## src/rtl/twiddle_seq.sv

```systemverilog
// Twiddle-factor sequencer for a 32-point radix-2 DIT FFT: walks 5 stages x 16
// butterflies, reads a latency-ROM_LAT twiddle ROM and streams words to the PEs.
module twiddle_seq #(
  parameter int DATA_WIDTH = 16,
  parameter int ROM_LAT    = 2,
  parameter int FIFO_DEPTH = 4
) (
  input  logic                    clk,
  input  logic                    rst_n,
  input  logic                    start,
  input  logic                    abort,
  output logic                    busy,
  output logic                    done,
  output logic                    rom_en,
  output logic [3:0]              rom_addr,
  input  logic [2*DATA_WIDTH-1:0] rom_data,
  output logic                    tw_valid,
  input  logic                    tw_ready,
  output logic [2*DATA_WIDTH-1:0] tw_data,
  output logic [2:0]              tw_stage,
  output logic                    tw_last
);

  localparam int TW_W  = 2 * DATA_WIDTH;
  localparam int ENT_W = TW_W + 4;
  localparam int PTR_W = (FIFO_DEPTH > 1) ? $clog2(FIFO_DEPTH) : 1;
  localparam int CNT_W = $clog2(FIFO_DEPTH + 1);
  localparam int OCC_W = $clog2(FIFO_DEPTH + ROM_LAT + 1);

  typedef enum logic [1:0] {
    S_IDLE,
    S_RUN,
    S_DRAIN
  } state_t;

  state_t           r_state;
  logic             r_busy;
  logic             r_done;
  logic [2:0]       r_stage;
  logic [3:0]       r_bfly;
  logic [3:0]       r_addr;

  logic [ROM_LAT-1:0] r_trk_vld;
  logic [ROM_LAT-1:0] r_trk_last;
  logic [2:0]         r_trk_stg [ROM_LAT];
  logic [ROM_LAT-1:0] w_trk_vld_in;
  logic [ROM_LAT-1:0] w_trk_last_in;
  logic [2:0]         w_trk_stg_in [ROM_LAT];

  logic [ENT_W-1:0] r_mem [FIFO_DEPTH];
  logic [PTR_W-1:0] r_wr_ptr;
  logic [PTR_W-1:0] r_rd_ptr;
  logic [CNT_W-1:0] r_count;

  logic [OCC_W-1:0] w_inflight;
  logic [OCC_W-1:0] w_occ;
  logic [3:0]       w_mask;
  logic [3:0]       w_k;
  logic             w_issue;
  logic             w_issue_last;
  logic             w_push;
  logic             w_pop;
  logic [ENT_W-1:0] w_head;

  function automatic logic [PTR_W-1:0] ptr_inc(input logic [PTR_W-1:0] p);
    return (p == PTR_W'(FIFO_DEPTH - 1)) ? '0 : p + PTR_W'(1);
  endfunction

  // Twiddle index k = (b mod 2^s) * 2^(4-s)
  assign w_mask = 4'((5'd1 << r_stage) - 5'd1);
  assign w_k    = (r_bfly & w_mask) << (3'd4 - r_stage);

  always_comb begin
    w_inflight = '0;
    for (int i = 0; i < ROM_LAT; i++) begin
      w_inflight = w_inflight + OCC_W'(r_trk_vld[i]);
    end
  end

  // Registered counts only; a pop in the same cycle does not free a slot.
  assign w_occ        = OCC_W'(r_count) + w_inflight;
  assign w_issue      = (r_state == S_RUN) && !abort && (w_occ < OCC_W'(FIFO_DEPTH));
  assign w_issue_last = (r_stage == 3'd4) && (r_bfly == 4'd15);

  assign w_push = r_trk_vld[ROM_LAT-1];
  assign w_head = r_mem[r_rd_ptr];
  assign w_pop  = tw_valid && tw_ready;

  assign rom_en   = w_issue;
  assign rom_addr = w_issue ? w_k : r_addr;
  assign busy     = r_busy;
  assign done     = r_done;
  assign tw_valid = (r_count != '0);
  assign tw_data  = tw_valid ? w_head[TW_W-1:0] : '0;
  assign tw_stage = tw_valid ? w_head[TW_W+2:TW_W] : 3'd0;
  assign tw_last  = tw_valid & w_head[TW_W+3];

  always_ff @(posedge clk or negedge rst_n) begin
    if (!rst_n) begin
      r_state <= S_IDLE;
      r_busy  <= 1'b0;
      r_done  <= 1'b0;
      r_stage <= '0;
      r_bfly  <= '0;
      r_addr  <= '0;
    end else begin
      r_done <= 1'b0;
      if (abort) begin
        r_state <= S_IDLE;
        r_busy  <= 1'b0;
        r_stage <= '0;
        r_bfly  <= '0;
      end else begin
        case (r_state)
          S_IDLE: begin
            if (start) begin
              r_state <= S_RUN;
              r_busy  <= 1'b1;
              r_stage <= '0;
              r_bfly  <= '0;
            end
          end
          S_RUN: begin
            if (w_issue) begin
              r_addr <= w_k;
              if (r_bfly == 4'd15) begin
                r_bfly <= '0;
                if (r_stage == 3'd4) begin
                  r_state <= S_DRAIN;
                end else begin
                  r_stage <= r_stage + 3'd1;
                end
              end else begin
                r_bfly <= r_bfly + 4'd1;
              end
            end
          end
          S_DRAIN: begin
            // The last word leaving the FIFO means nothing is left in flight.
            if (w_pop && w_head[TW_W+3]) begin
              r_state <= S_IDLE;
              r_busy  <= 1'b0;
              r_done  <= 1'b1;
            end
          end
          default: begin
            r_state <= S_IDLE;
            r_busy  <= 1'b0;
          end
        endcase
      end
    end
  end

  genvar gi;
  generate
    for (gi = 0; gi < ROM_LAT; gi++) begin : g_trk
      if (gi == 0) begin : g_head
        assign w_trk_vld_in[gi]  = w_issue;
        assign w_trk_last_in[gi] = w_issue_last;
        assign w_trk_stg_in[gi]  = r_stage;
      end else begin : g_tail
        assign w_trk_vld_in[gi]  = r_trk_vld[gi-1];
        assign w_trk_last_in[gi] = r_trk_last[gi-1];
        assign w_trk_stg_in[gi]  = r_trk_stg[gi-1];
      end
    end
  endgenerate

  // ROM output register is free-running; only tracked slots carry real reads.
  always_ff @(posedge clk or negedge rst_n) begin
    if (!rst_n) begin
      r_trk_vld  <= '0;
      r_trk_last <= '0;
      for (int i = 0; i < ROM_LAT; i++) r_trk_stg[i] <= '0;
    end else if (abort) begin
      r_trk_vld  <= '0;
      r_trk_last <= '0;
      for (int i = 0; i < ROM_LAT; i++) r_trk_stg[i] <= '0;
    end else begin
      r_trk_vld  <= w_trk_vld_in;
      r_trk_last <= w_trk_last_in;
      for (int i = 0; i < ROM_LAT; i++) r_trk_stg[i] <= w_trk_stg_in[i];
    end
  end

  always_ff @(posedge clk) begin
    if (w_push && !abort) begin
      r_mem[r_wr_ptr] <= {r_trk_last[ROM_LAT-1], r_trk_stg[ROM_LAT-1], rom_data};
    end
  end

  always_ff @(posedge clk or negedge rst_n) begin
    if (!rst_n) begin
      r_wr_ptr <= '0;
      r_rd_ptr <= '0;
      r_count  <= '0;
    end else if (abort) begin
      r_wr_ptr <= '0;
      r_rd_ptr <= '0;
      r_count  <= '0;
    end else begin
      if (w_push) r_wr_ptr <= ptr_inc(r_wr_ptr);
      if (w_pop)  r_rd_ptr <= ptr_inc(r_rd_ptr);
      r_count <= r_count + CNT_W'(w_push) - CNT_W'(w_pop);
    end
  end

endmodule

```

## config.mk

```make
export PLATFORM = ihp-sg13g2
export DESIGN_NAME = twiddle_seq
export DESIGN_NICKNAME = d
export VERILOG_FILES = /design/src/rtl/twiddle_seq.sv
export SDC_FILE = /design/constraint.sdc
export NUM_CORES = 1
export LEC_CHECK = 0
export ABC_AREA = 1
export BUFFER_PORTS_ARGS = -buffer_cell sg13g2_buf_2
export CAP_MARGIN = 10
export CORE_UTILIZATION = 50
export DETAILED_ROUTE_END_ITERATION = 10
export HOLD_SLACK_MARGIN = 0.02
export MAX_ROUTING_LAYER = Metal4
export PLACE_DENSITY = 0.75
export SYNTH_ARGS = -nofsm -noshare
export SYNTH_HDL_FRONTEND = slang
export SYNTH_SLANG_ARGS = --single-unit
```

## constraint.sdc

```tcl
create_clock -name clk -period 1.1 [get_ports clk]
set_input_delay 0.055 -clock clk [delete_from_list [all_inputs] [get_ports clk]]
set_output_delay 0.055 -clock clk [all_outputs]
set_load 0.02 [all_outputs]
```

==> results of run 1 <==
==> through the flow <==
| step | setup TNS [ns] | util | hold WS [ns] | cell area [um2] | setup slack, ns |
|---|---|---|---|---|---|
| CTS | -7.57 | 0.729 | 0.0217 | 21600 | -0.264 |
| global placement | 0 | 0.592 | 0.248 | 17500 | 0.0469 |
| detailed placement | -0.727 | 0.593 | 0.252 | 17500 | -0.101 |
| global route | -31.46 | 0.816 | 0.0379 | 24100 | -0.410 |
| finish | -17.57 | 0.816 | 0.0452 | 24100 | -0.325 |
| floorplan | 0 | - | 0.152 | 16300 | 0.154 |
==> worst max path at each step <==
stage	from	end	cells past startpoint
after CTS	r_trk_vld[0]	rom_addr[0]	10
after floorplan	r_count[1]	r_stage[1]	8
after global routing	r_trk_vld[1]	rom_addr[2]	8
after global placement	r_trk_vld[1]	r_mem[2][26]	6
final	r_rd_ptr[0]	tw_data[2]	8
after detailed placement	r_rd_ptr[0]	tw_data[23]	8
==> power by group through the flow <==
stage          Clock (W)  Sequential (W)  Combinational [W]
4_1_cts          0.00649          0.0102            0.00598
2_1_floorplan          0          0.0102            0.00256
3_5_place_dp           0          0.0103            0.00392
3_3_place_gp           0          0.0103            0.00384
6_report         0.00668          0.0103            0.00754
5_1_grt          0.00695          0.0103            0.00793
==> worst max-delay path, cell delays in order, from the launching register on <==
cell      delay [ns]
dfrbpq_2        0.22
inv_4           0.06
buf_8           0.08
buf_16          0.08
buf_16          0.08
nand2b_1        0.06
nand3_1         0.17
a21oi_2         0.13
buf_8           0.10
==> flip-flops by register name, indices dropped and copies added (netlist names) <==
register	flops
r_trk_stg	6
done	1
r_wr_ptr	2
r_mem	144
r_bfly	4
r_trk_vld	2
r_trk_last	2
r_addr	4
r_state	2
r_rd_ptr	2
busy	1
r_count	3
r_stage	3
==> cell families after synthesis <==
group                  Yosys count
buffers and inverters          165
XOR/XNOR                         3
other                            1
AND/OR/NAND/NOR                349
flip-flops                     176
AO/OA/AOI/OAI                  279
==> cell usage in the layout, fill, tap and decap left out, types with 5 or more instances in the layout <==
master / n
o21ai_1: 192
dfrbpq_1: 167
tiehi: 144
nand2_1: 129
inv_1: 108
buf_16: 91
buf_8: 87
nand2b_1: 74
buf_2: 73
nand3_1: 56
a21oi_2: 49
buf_1: 45
nand2_2: 44
dlygate4sd3_1: 37
a21oi_1: 36
nor2b_1: 10
nor2_1: 10
nor2_2: 9
dfrbpq_2: 9
buf_4: 7
inv_4: 5
nor3_1: 5
==> layer usage <==
metal   vias up  GRT usage  wire, um
Metal1     4041          -         -
Metal2     4390      0.252     23900
Metal3      588      0.136     16400
Metal4        0    0.00570      4080
Metal5        -          -         0
==> final cells by class <==
cell class	count	area, um2
Clock buffer	49	1500
Clock inverter	16	87.1
Fill cell	852	5430
Inverter	100	577
Multi-Input combinational cell	631	5910
Sequential cell	176	8640
Tie cell	144	1050
Timing Repair Buffer	291	6370
==> timing repair <==
action | in CTS | in global routing
hold buffers | 37 | 0
pin swaps | 70 | 68
setup buffers | 44 | 25
resized for setup | 202 | 250
hold endpoints to repair | 136 | 0
endpoints found under the setup margin | 103 | 185
==> flow_metrics.py, run 1 <==
metrics = {
    "status": {
        "outcome": "complete, but fails checks",
        "violations": "max-fanout violations, negative setup slack",
    },
    "power_and_ir_drop": {
        "switching_share": 0.254,
        "p_total_w": 0.0245,
        "power_density_nw_per_um2": 1020,
        "p_leak_nw": 642,
        "power_switching_w": 0.00624,
        "p_clk_frac": 0.272,
        "combPwrFrac": 0.307,
        "seqPwrFrac": 0.420,
        "ir_worst_vdd_mv": 27.2,
        "cellInternalPower_w": 0.0183,
    },
    "global_route": {
        "grt_max_degree": 17,
        "grt_usage": 0.132,
        "antenna_found_initial": 0,
        "grt_pass1_vias": 7814,
        "globalRoute.totalOverflow": 0,
        "grt_pass1_wl_um": 49900,
    },
    "timing": {
        "clock.fmax_mhz": 702,
        "slew_headroom": 0.894,
        "drv_fanout": 1,
        "clock_skew_ns": 0.00985,
        "rsz0062_at_grt": "yes",
        "layout_setup_ws_ns": -0.325,
        "hold_viol": 0,
        "min_period_ns": 1.43,
        "setup_viol": 172,
        "slew_violations": 0,
        "tightest_slew_ns": 0.265,
        "post-route-period-util": 1.30,
    },
    "floorplanning": {
        "die-area_um2": 43900,
        "n_tap_cell": 0,
        "core_um2": 29600,
        "die_h_um": 209,
        "io_pins": 81,
        "start_util": 0.515,
        "die_x_um": 209,
        "fp-row-count": 45,
    },
    "worst_setup_path": {
        "start_kind": "register",
        "required_ns": 1.04,
        "rrSetupSlack_ns": -0.25,
        "r2r_start": "r_rd_ptr[0]",
        "worstSetupPathType": "register to output port",
        "end_kind": "output port",
        "path_max_fanout": 8,
        "rr_worst_depth": 11,
        "r2r_end": "r_state[1]",
        "arrival_ns": 1.37,
    },
    "yosys": {
        "syn-cell-area_um2": 15200,
        "synthSimpleGateAreaFrac": 0.189,
        "synth_comb_area_leader": "simple AND/OR/NAND/NOR gates",
        "yosys.area.top_type": "dfrbpq_1",
        "synthTopCellsByCount": "o21ai_1, dfrbpq_1, nand2_1",
        "synth_mux_area_frac": 0,
        "synth_most_common_cell": "o21ai_1",
        "synth_cell_types": 31,
        "seq_area_frac_synth": 0.567,
        "ys.flop_type": "dfrbpq_1",
        "yosys-top-cells-area": "dfrbpq_1, o21ai_1, nand2_1",
        "synth_top_area_frac": 0.567,
        "synth-xor-area-share": 0.00286,
        "synth_seq_cells": 176,
        "netlist_instances": 973,
        "syn_avg_cell_area_um2": 15.6,
        "synth-compound-area-share": 0.167,
        "ys_warn_count": 1,
    },
    "clocking": {
        "cts_buffers": 49,
        "root_buffer": "buf_8",
        "cts_tree": "done",
        "clk_pin_slew_ns": 0.03,
        "h-tree-depth": 5,
        "clock_latency_ns": 0.38,
        "cts.path.max_buffers": 3,
        "cts.sinks": 176,
    },
    "detailed_routing": {
        "wl_um": 44400,
        "drcViolationCount": 0,
        "drtIter0Drc": 824,
        "firstDrtPassIters": 5,
        "ant_nets": 0,
        "vias_per_cell": 6.41,
        "wl_per_cell_um": 31.5,
        "via_count": 9019,
    },
    "run": {
        "drv_cap": 0,
    },
    "placed_design": {
        "placed_cells": 1251,
        "hpwlAfterDp_um": 20600,
        "place_congestion": 0.591,
        "port_buffers": 80,
    },
    "final_layout": {
        "final_cells": 1407,
        "drive_above_1_share": 0.271,
        "area.growth.synth_to_final_pct": 58.6,
        "num_antenna_cells": 0,
        "nNetsFinal": 1430,
    },
    "hold_path": {
        "min-delay-start": "abort",
        "whs_path_depth": 3,
        "worstHoldPathType": "input port to register",
        "hold_end": "r_rd_ptr[1]",
    },
}
Power figures use the tool's default switching activity.
==> run 2: changes to the inputs <==
- CAP_MARGIN: 10 -> default
- PLACE_DENSITY: 0.75 -> 0.78
- clock period: 1.1 -> 1.3 ns (I/O delays scaled with it)
==> flow_metrics.py, run 2 (synthesized netlist as in run 1, its figures left out) <==
metrics = {
    "hold_path": {
        "worstHoldPathType": "input port to register",
        "whs_path_depth": 5,
    },
    "floorplanning": {
        "die_x_um": 209,
        "die-area_um2": 43900,
        "io_pins": 81,
        "core_um2": 29600,
        "die_h_um": 209,
        "n_tap_cell": 0,
        "fp-row-count": 45,
        "start_util": 0.515,
    },
    "worst_setup_path": {
        "critPathMaxStageDelay_ns": 0.21,
        "slowest_stage": "dfrbpq_2",
        "worstSetupPathType": "register to output port",
        "required_ns": 1.24,
        "rr_worst_depth": 13,
        "path_max_fanout": 8,
        "cpMostUsedCell": "buf_16",
        "arrival_ns": 1.33,
        "worstPathCellList": "inv_4 -> buf_16 -> buf_16 -> buf_16 -> buf_4 -> a21oi_2 -> o21ai_1 -> a21oi_2 -> buf_8",
        "end_kind": "output port",
        "start_kind": "register",
    },
    "timing": {
        "slew_headroom": 0.886,
        "setup_viol": 26,
        "min_period_ns": 1.39,
        "layout_setup_ws_ns": -0.0906,
        "post-route-period-util": 1.07,
        "slew_violations": 0,
        "hold_viol": 0,
        "rsz0062_at_grt": "yes",
        "clock_skew_ns": 0.00771,
        "clock.fmax_mhz": 719,
        "tightest_slew_ns": 0.285,
        "drv_fanout": 1,
    },
    "status": {
        "violations": "max-fanout violations, negative setup slack",
        "outcome": "complete, but fails checks",
    },
    "detailed_routing": {
        "ant_nets": 0,
        "drcViolationCount": 0,
        "firstDrtPassIters": 4,
        "wl_per_cell_um": 24.0,
        "vias_per_cell": 5.68,
        "wl_um": 33500,
        "via_count": 7923,
        "drtIter0Drc": 561,
    },
    "global_route": {
        "grt_usage": 0.127,
        "grt_pass1_vias": 7559,
        "antenna_found_initial": 0,
        "globalRoute.totalOverflow": 0,
        "grt_max_degree": 17,
        "grt_pass1_wl_um": 48100,
    },
    "power_and_ir_drop": {
        "p_leak_nw": 704,
        "ir_worst_vdd_mv": 23.3,
        "power_density_nw_per_um2": 901,
    },
    "final_layout": {
        "nNetsFinal": 1417,
        "final_common_cell": "o21ai_1",
        "largestRegisters": "r_mem x144, r_trk_stg x6",
        "largest_register_ff_count": 144,
        "num_antenna_cells": 0,
        "final_core_util": 0.722,
        "area.growth.synth_to_final_pct": 40.3,
        "drive_above_1_share": 0.193,
        "regMostFlops": "r_mem",
        "final_cell_mix": "o21ai_1, dfrbpq_1, nand2_1",
        "final_design_area_no_fill_um2": 21300,
    },
    "placed_design": {
        "hpwlAfterDp_um": 20900,
        "port_buffers": 80,
        "placed_area_um2": 17400,
        "place_congestion": 0.594,
    },
    "clocking": {
        "cts.path.max_buffers": 3,
        "clk_pin_slew_ns": 0.03,
        "cts.sinks": 176,
        "root_buffer": "buf_8",
        "cts_buffers": 49,
        "cts_tree": "done",
        "clock_latency_ns": 0.37,
        "h-tree-depth": 5,
    },
    "run": {
        "drv_cap": 0,
    },
}
==> run 2: per-stage QoR <==
step	std cells	hold slack (ns)	power [W]	setup slack, ns	setup TNS [ns]
2_1_floorplan	1116	0.162	0.0108	0.354	0
3_3_place_gp	1247	0.248	0.0118	0.212	0
3_5_place_dp	1250	0.250	0.0119	-0.0192	-0.0192
4_1_cts	1382	0.0526	0.0182	-0.0780	-1.04
5_1_grt	1394	0.107	0.0199	-0.207	-5.32
6_report	1394	0.102	0.0192	-0.0906	-1.24
==> run 2: worst paths after layout <==
check	end	startpoint	slack, ns
max	tw_data[0]	r_rd_ptr[0]	-0.09
min	r_rd_ptr[1]	tw_ready	0.10
max reg2reg	r_addr[3]	r_trk_vld[0]	-0.06
min reg2reg	r_trk_stg[0]	r_trk_stg[3]	0.26
max in group asynchronous	r_trk_vld[1]	rst_n	0.64
min in group asynchronous	r_bfly[2]	rst_n	0.30
==> run 2: worst max-delay path: cells and delay by family, from the launching register on <==
kind	cells	cell delay, ns
buffers and inverters	6	0.46
AO/OA/AOI/OAI	3	0.28
flip-flops	1	0.21
==> run 2: layout make-up <==
cell class / count / area [um2]
Fill cell: 1237 / 8210
Timing Repair Buffer: 278 / 3780
Sequential cell: 176 / 8630
Inverter: 100 / 573
Tie cell: 144 / 1050
Clock buffer: 49 / 1500
Multi-Input combinational cell: 631 / 5720
Clock inverter: 16 / 87.1
==> run 2: timing repair <==
action                                  in CTS  in global routing
setup buffers                               33                 20
hold endpoints to repair                   138                  0
pin swaps                                   18                 41
hold buffers                                35                  0
resized for setup                           95                 99
endpoints found under the setup margin      44                 57
==> run 2: report_power, final <==
group / switching [W] / internal (W)
Combinational: 0.00251 / 0.00258
Clock: 0.00179 / 0.00369
Sequential: 0.000307 / 0.00837
Total: 0.00460 / 0.0146
==> run 2: layer usage <==
layer | global-route usage | routed length (um)
Metal2 | 0.244 | 19000
Metal3 | 0.131 | 12500
Metal4 | 0.00320 | 2050
Metal5 | - | 0
==> run 3: changes to the inputs <==
- CORE_ASPECT_RATIO: default -> 1.25
- REMOVE_ABC_BUFFERS: default -> 1
==> flow_metrics.py, run 3 (synthesized netlist as in run 1, its figures left out) <==
metrics = {
    "status": {
        "outcome": "complete, but fails checks",
        "violations": "max-fanout violations, negative setup slack",
    },
    "floorplanning": {
        "fp-row-count": 51,
        "die_x_um": 191,
        "die_h_um": 230,
        "core_um2": 30000,
        "die-area_um2": 43900,
        "n_tap_cell": 0,
        "start_util": 0.508,
        "io_pins": 81,
    },
    "clocking": {
        "clk_pin_slew_ns": 0.03,
        "root_buffer": "buf_8",
        "clock_latency_ns": 0.37,
        "cts.path.max_buffers": 3,
        "cts_buffers": 49,
        "cts_tree": "done",
        "h-tree-depth": 5,
        "cts.sinks": 176,
    },
    "power_and_ir_drop": {
        "ir_worst_vdd_mv": 11.4,
        "power_density_nw_per_um2": 899,
        "p_leak_nw": 731,
    },
    "placed_design": {
        "place_congestion": 0.584,
        "placed_area_um2": 17300,
        "hpwlAfterDp_um": 20600,
        "placed_cells": 1246,
        "port_buffers": 80,
    },
    "worst_setup_path": {
        "worstPathCellList": "nand2_2 -> nand2_2 -> nand3_1 -> a21oi_2 -> buf_1 -> buf_8 -> o21ai_1 -> buf_2",
        "arrival_ns": 1.32,
        "cpMostUsedCell": "nand2_2",
        "start_kind": "register",
        "cp_top_family": "buffers and inverters",
        "end_kind": "output port",
        "worstSetupPathType": "register to output port",
        "slowest_stage": "dfrbpq_2",
        "required_ns": 1.24,
        "crit_buf_inv": 3,
        "path_max_fanout": 8,
        "critPathMaxStageDelay_ns": 0.19,
    },
    "global_route": {
        "antenna_found_initial": 0,
        "grt_max_degree": 17,
        "grt_pass1_wl_um": 46900,
        "grt_usage": 0.125,
        "globalRoute.totalOverflow": 0,
        "grt_pass1_vias": 7521,
    },
    "detailed_routing": {
        "via_count": 7672,
        "drcViolationCount": 0,
        "wl_um": 31700,
        "drtIter0Drc": 397,
        "vias_per_cell": 5.57,
        "firstDrtPassIters": 4,
        "wl_per_cell_um": 23.0,
        "ant_nets": 0,
    },
    "final_layout": {
        "drive_above_1_share": 0.200,
        "regMostFlops": "r_mem",
        "num_antenna_cells": 0,
        "largest_register_ff_count": 144,
        "final_design_area_no_fill_um2": 21300,
        "final_cell_mix": "o21ai_1, nand2_1, dfrbpq_1",
        "final_common_cell": "o21ai_1",
        "area.growth.synth_to_final_pct": 40.1,
        "largestRegisters": "r_mem x144, r_trk_stg x6",
        "fillers": 1267,
        "final_cells": 1378,
        "nNetsFinal": 1401,
    },
    "timing": {
        "slew_headroom": 0.899,
        "setup_viol": 17,
        "clock_skew_ns": 0.00366,
        "slew_violations": 0,
        "drv_fanout": 1,
        "tightest_slew_ns": 0.254,
        "clock.fmax_mhz": 723,
        "layout_setup_ws_ns": -0.0825,
        "hold_viol": 0,
        "rsz0062_at_grt": "yes",
        "min_period_ns": 1.38,
        "post-route-period-util": 1.06,
    },
    "hold_path": {
        "worstHoldPathType": "input port to register",
    },
    "run": {
        "drv_cap": 0,
    },
}
run 3: cell types whose count changed in the layout (fill, tap and decap cells not counted), moves of 3 or more:
cell	change
buf_1	-24
dlygate4sd3_1	+3
dfrbpq_1	-3
buf_8	+8
buf_2	+3
buf_4	-5
dfrbpq_2	+3
run 3: final cells by class:
type | count | area (um2) | share of cell area
Clock inverter | 16 | 87.1 | 0.00408
Multi-Input combinational cell | 631 | 5720 | 0.268
Timing Repair Buffer | 262 | 3750 | 0.176
Tie cell | 144 | 1050 | 0.0490
Clock buffer | 49 | 1500 | 0.0705
Sequential cell | 176 | 8640 | 0.405
Inverter | 100 | 579 | 0.0271
run 3: path summary, 6_finish.rpt:
check	to	startpoint	slack, ns	cells past startpoint
worst min register to register	r_trk_last[1]	r_trk_last[0]	0.25	1
max in group asynchronous	r_count[2]	rst_n	0.71	3
worst max-delay path	rom_addr[2]	r_trk_vld[0]	-0.08	8
worst min-delay path	r_rd_ptr[1]	tw_ready	0.06	5
min in group asynchronous	r_stage[0]	rst_n	0.29	2
worst max register to register	r_mem[2][14]	r_trk_vld[1]	0.04	8
run 3: worst min-delay path: cells and delay by family:
family          cells  cell delay, ns
buf+inv             2            0.13
compound gates      1            0.07
simple gates        2            0.12
run 3: routing by layer:
metal / global-route usage / wire, um / vias to the layer above
Metal3: 0.129 / 12000 / 243
Metal1: - / - / 3969
Metal5: - / 0 / -
Metal4: 0.00379 / 1550 / 0
Metal2: 0.239 / 18200 / 3460
run 3: repair_timing:
action,in CTS,in global routing
hold buffers,37,1
gates resized for setup,72,135
hold endpoints to repair,135,1
pin swaps,12,53
setup buffers,12,18
setup endpoints to repair,42,123
run 3: power breakdown:
group / switching [W] / internal [W]
sequential: 0.000301 / 0.00837
clock: 0.00182 / 0.00369
combinational: 0.00244 / 0.00256
run 3: through the flow:
| step | hold WS [ns] | util | total power, W | TNS, ns | worst slack [ns] |
|---|---|---|---|---|---|
| CTS | 0.0212 | 0.666 | 0.0179 | -0.191 | -0.0611 |
| global placement | 0.247 | 0.579 | 0.0119 | 0 | 0.197 |
| finish | 0.0586 | 0.711 | 0.0192 | -0.670 | -0.0825 |
| global route | 0.0470 | 0.711 | 0.0199 | -3.94 | -0.198 |
| detailed placement | 0.249 | 0.579 | 0.0119 | 0 | 0.113 |
| floorplan | 0.118 | - | 0.0107 | -162.43 | -1.02 |
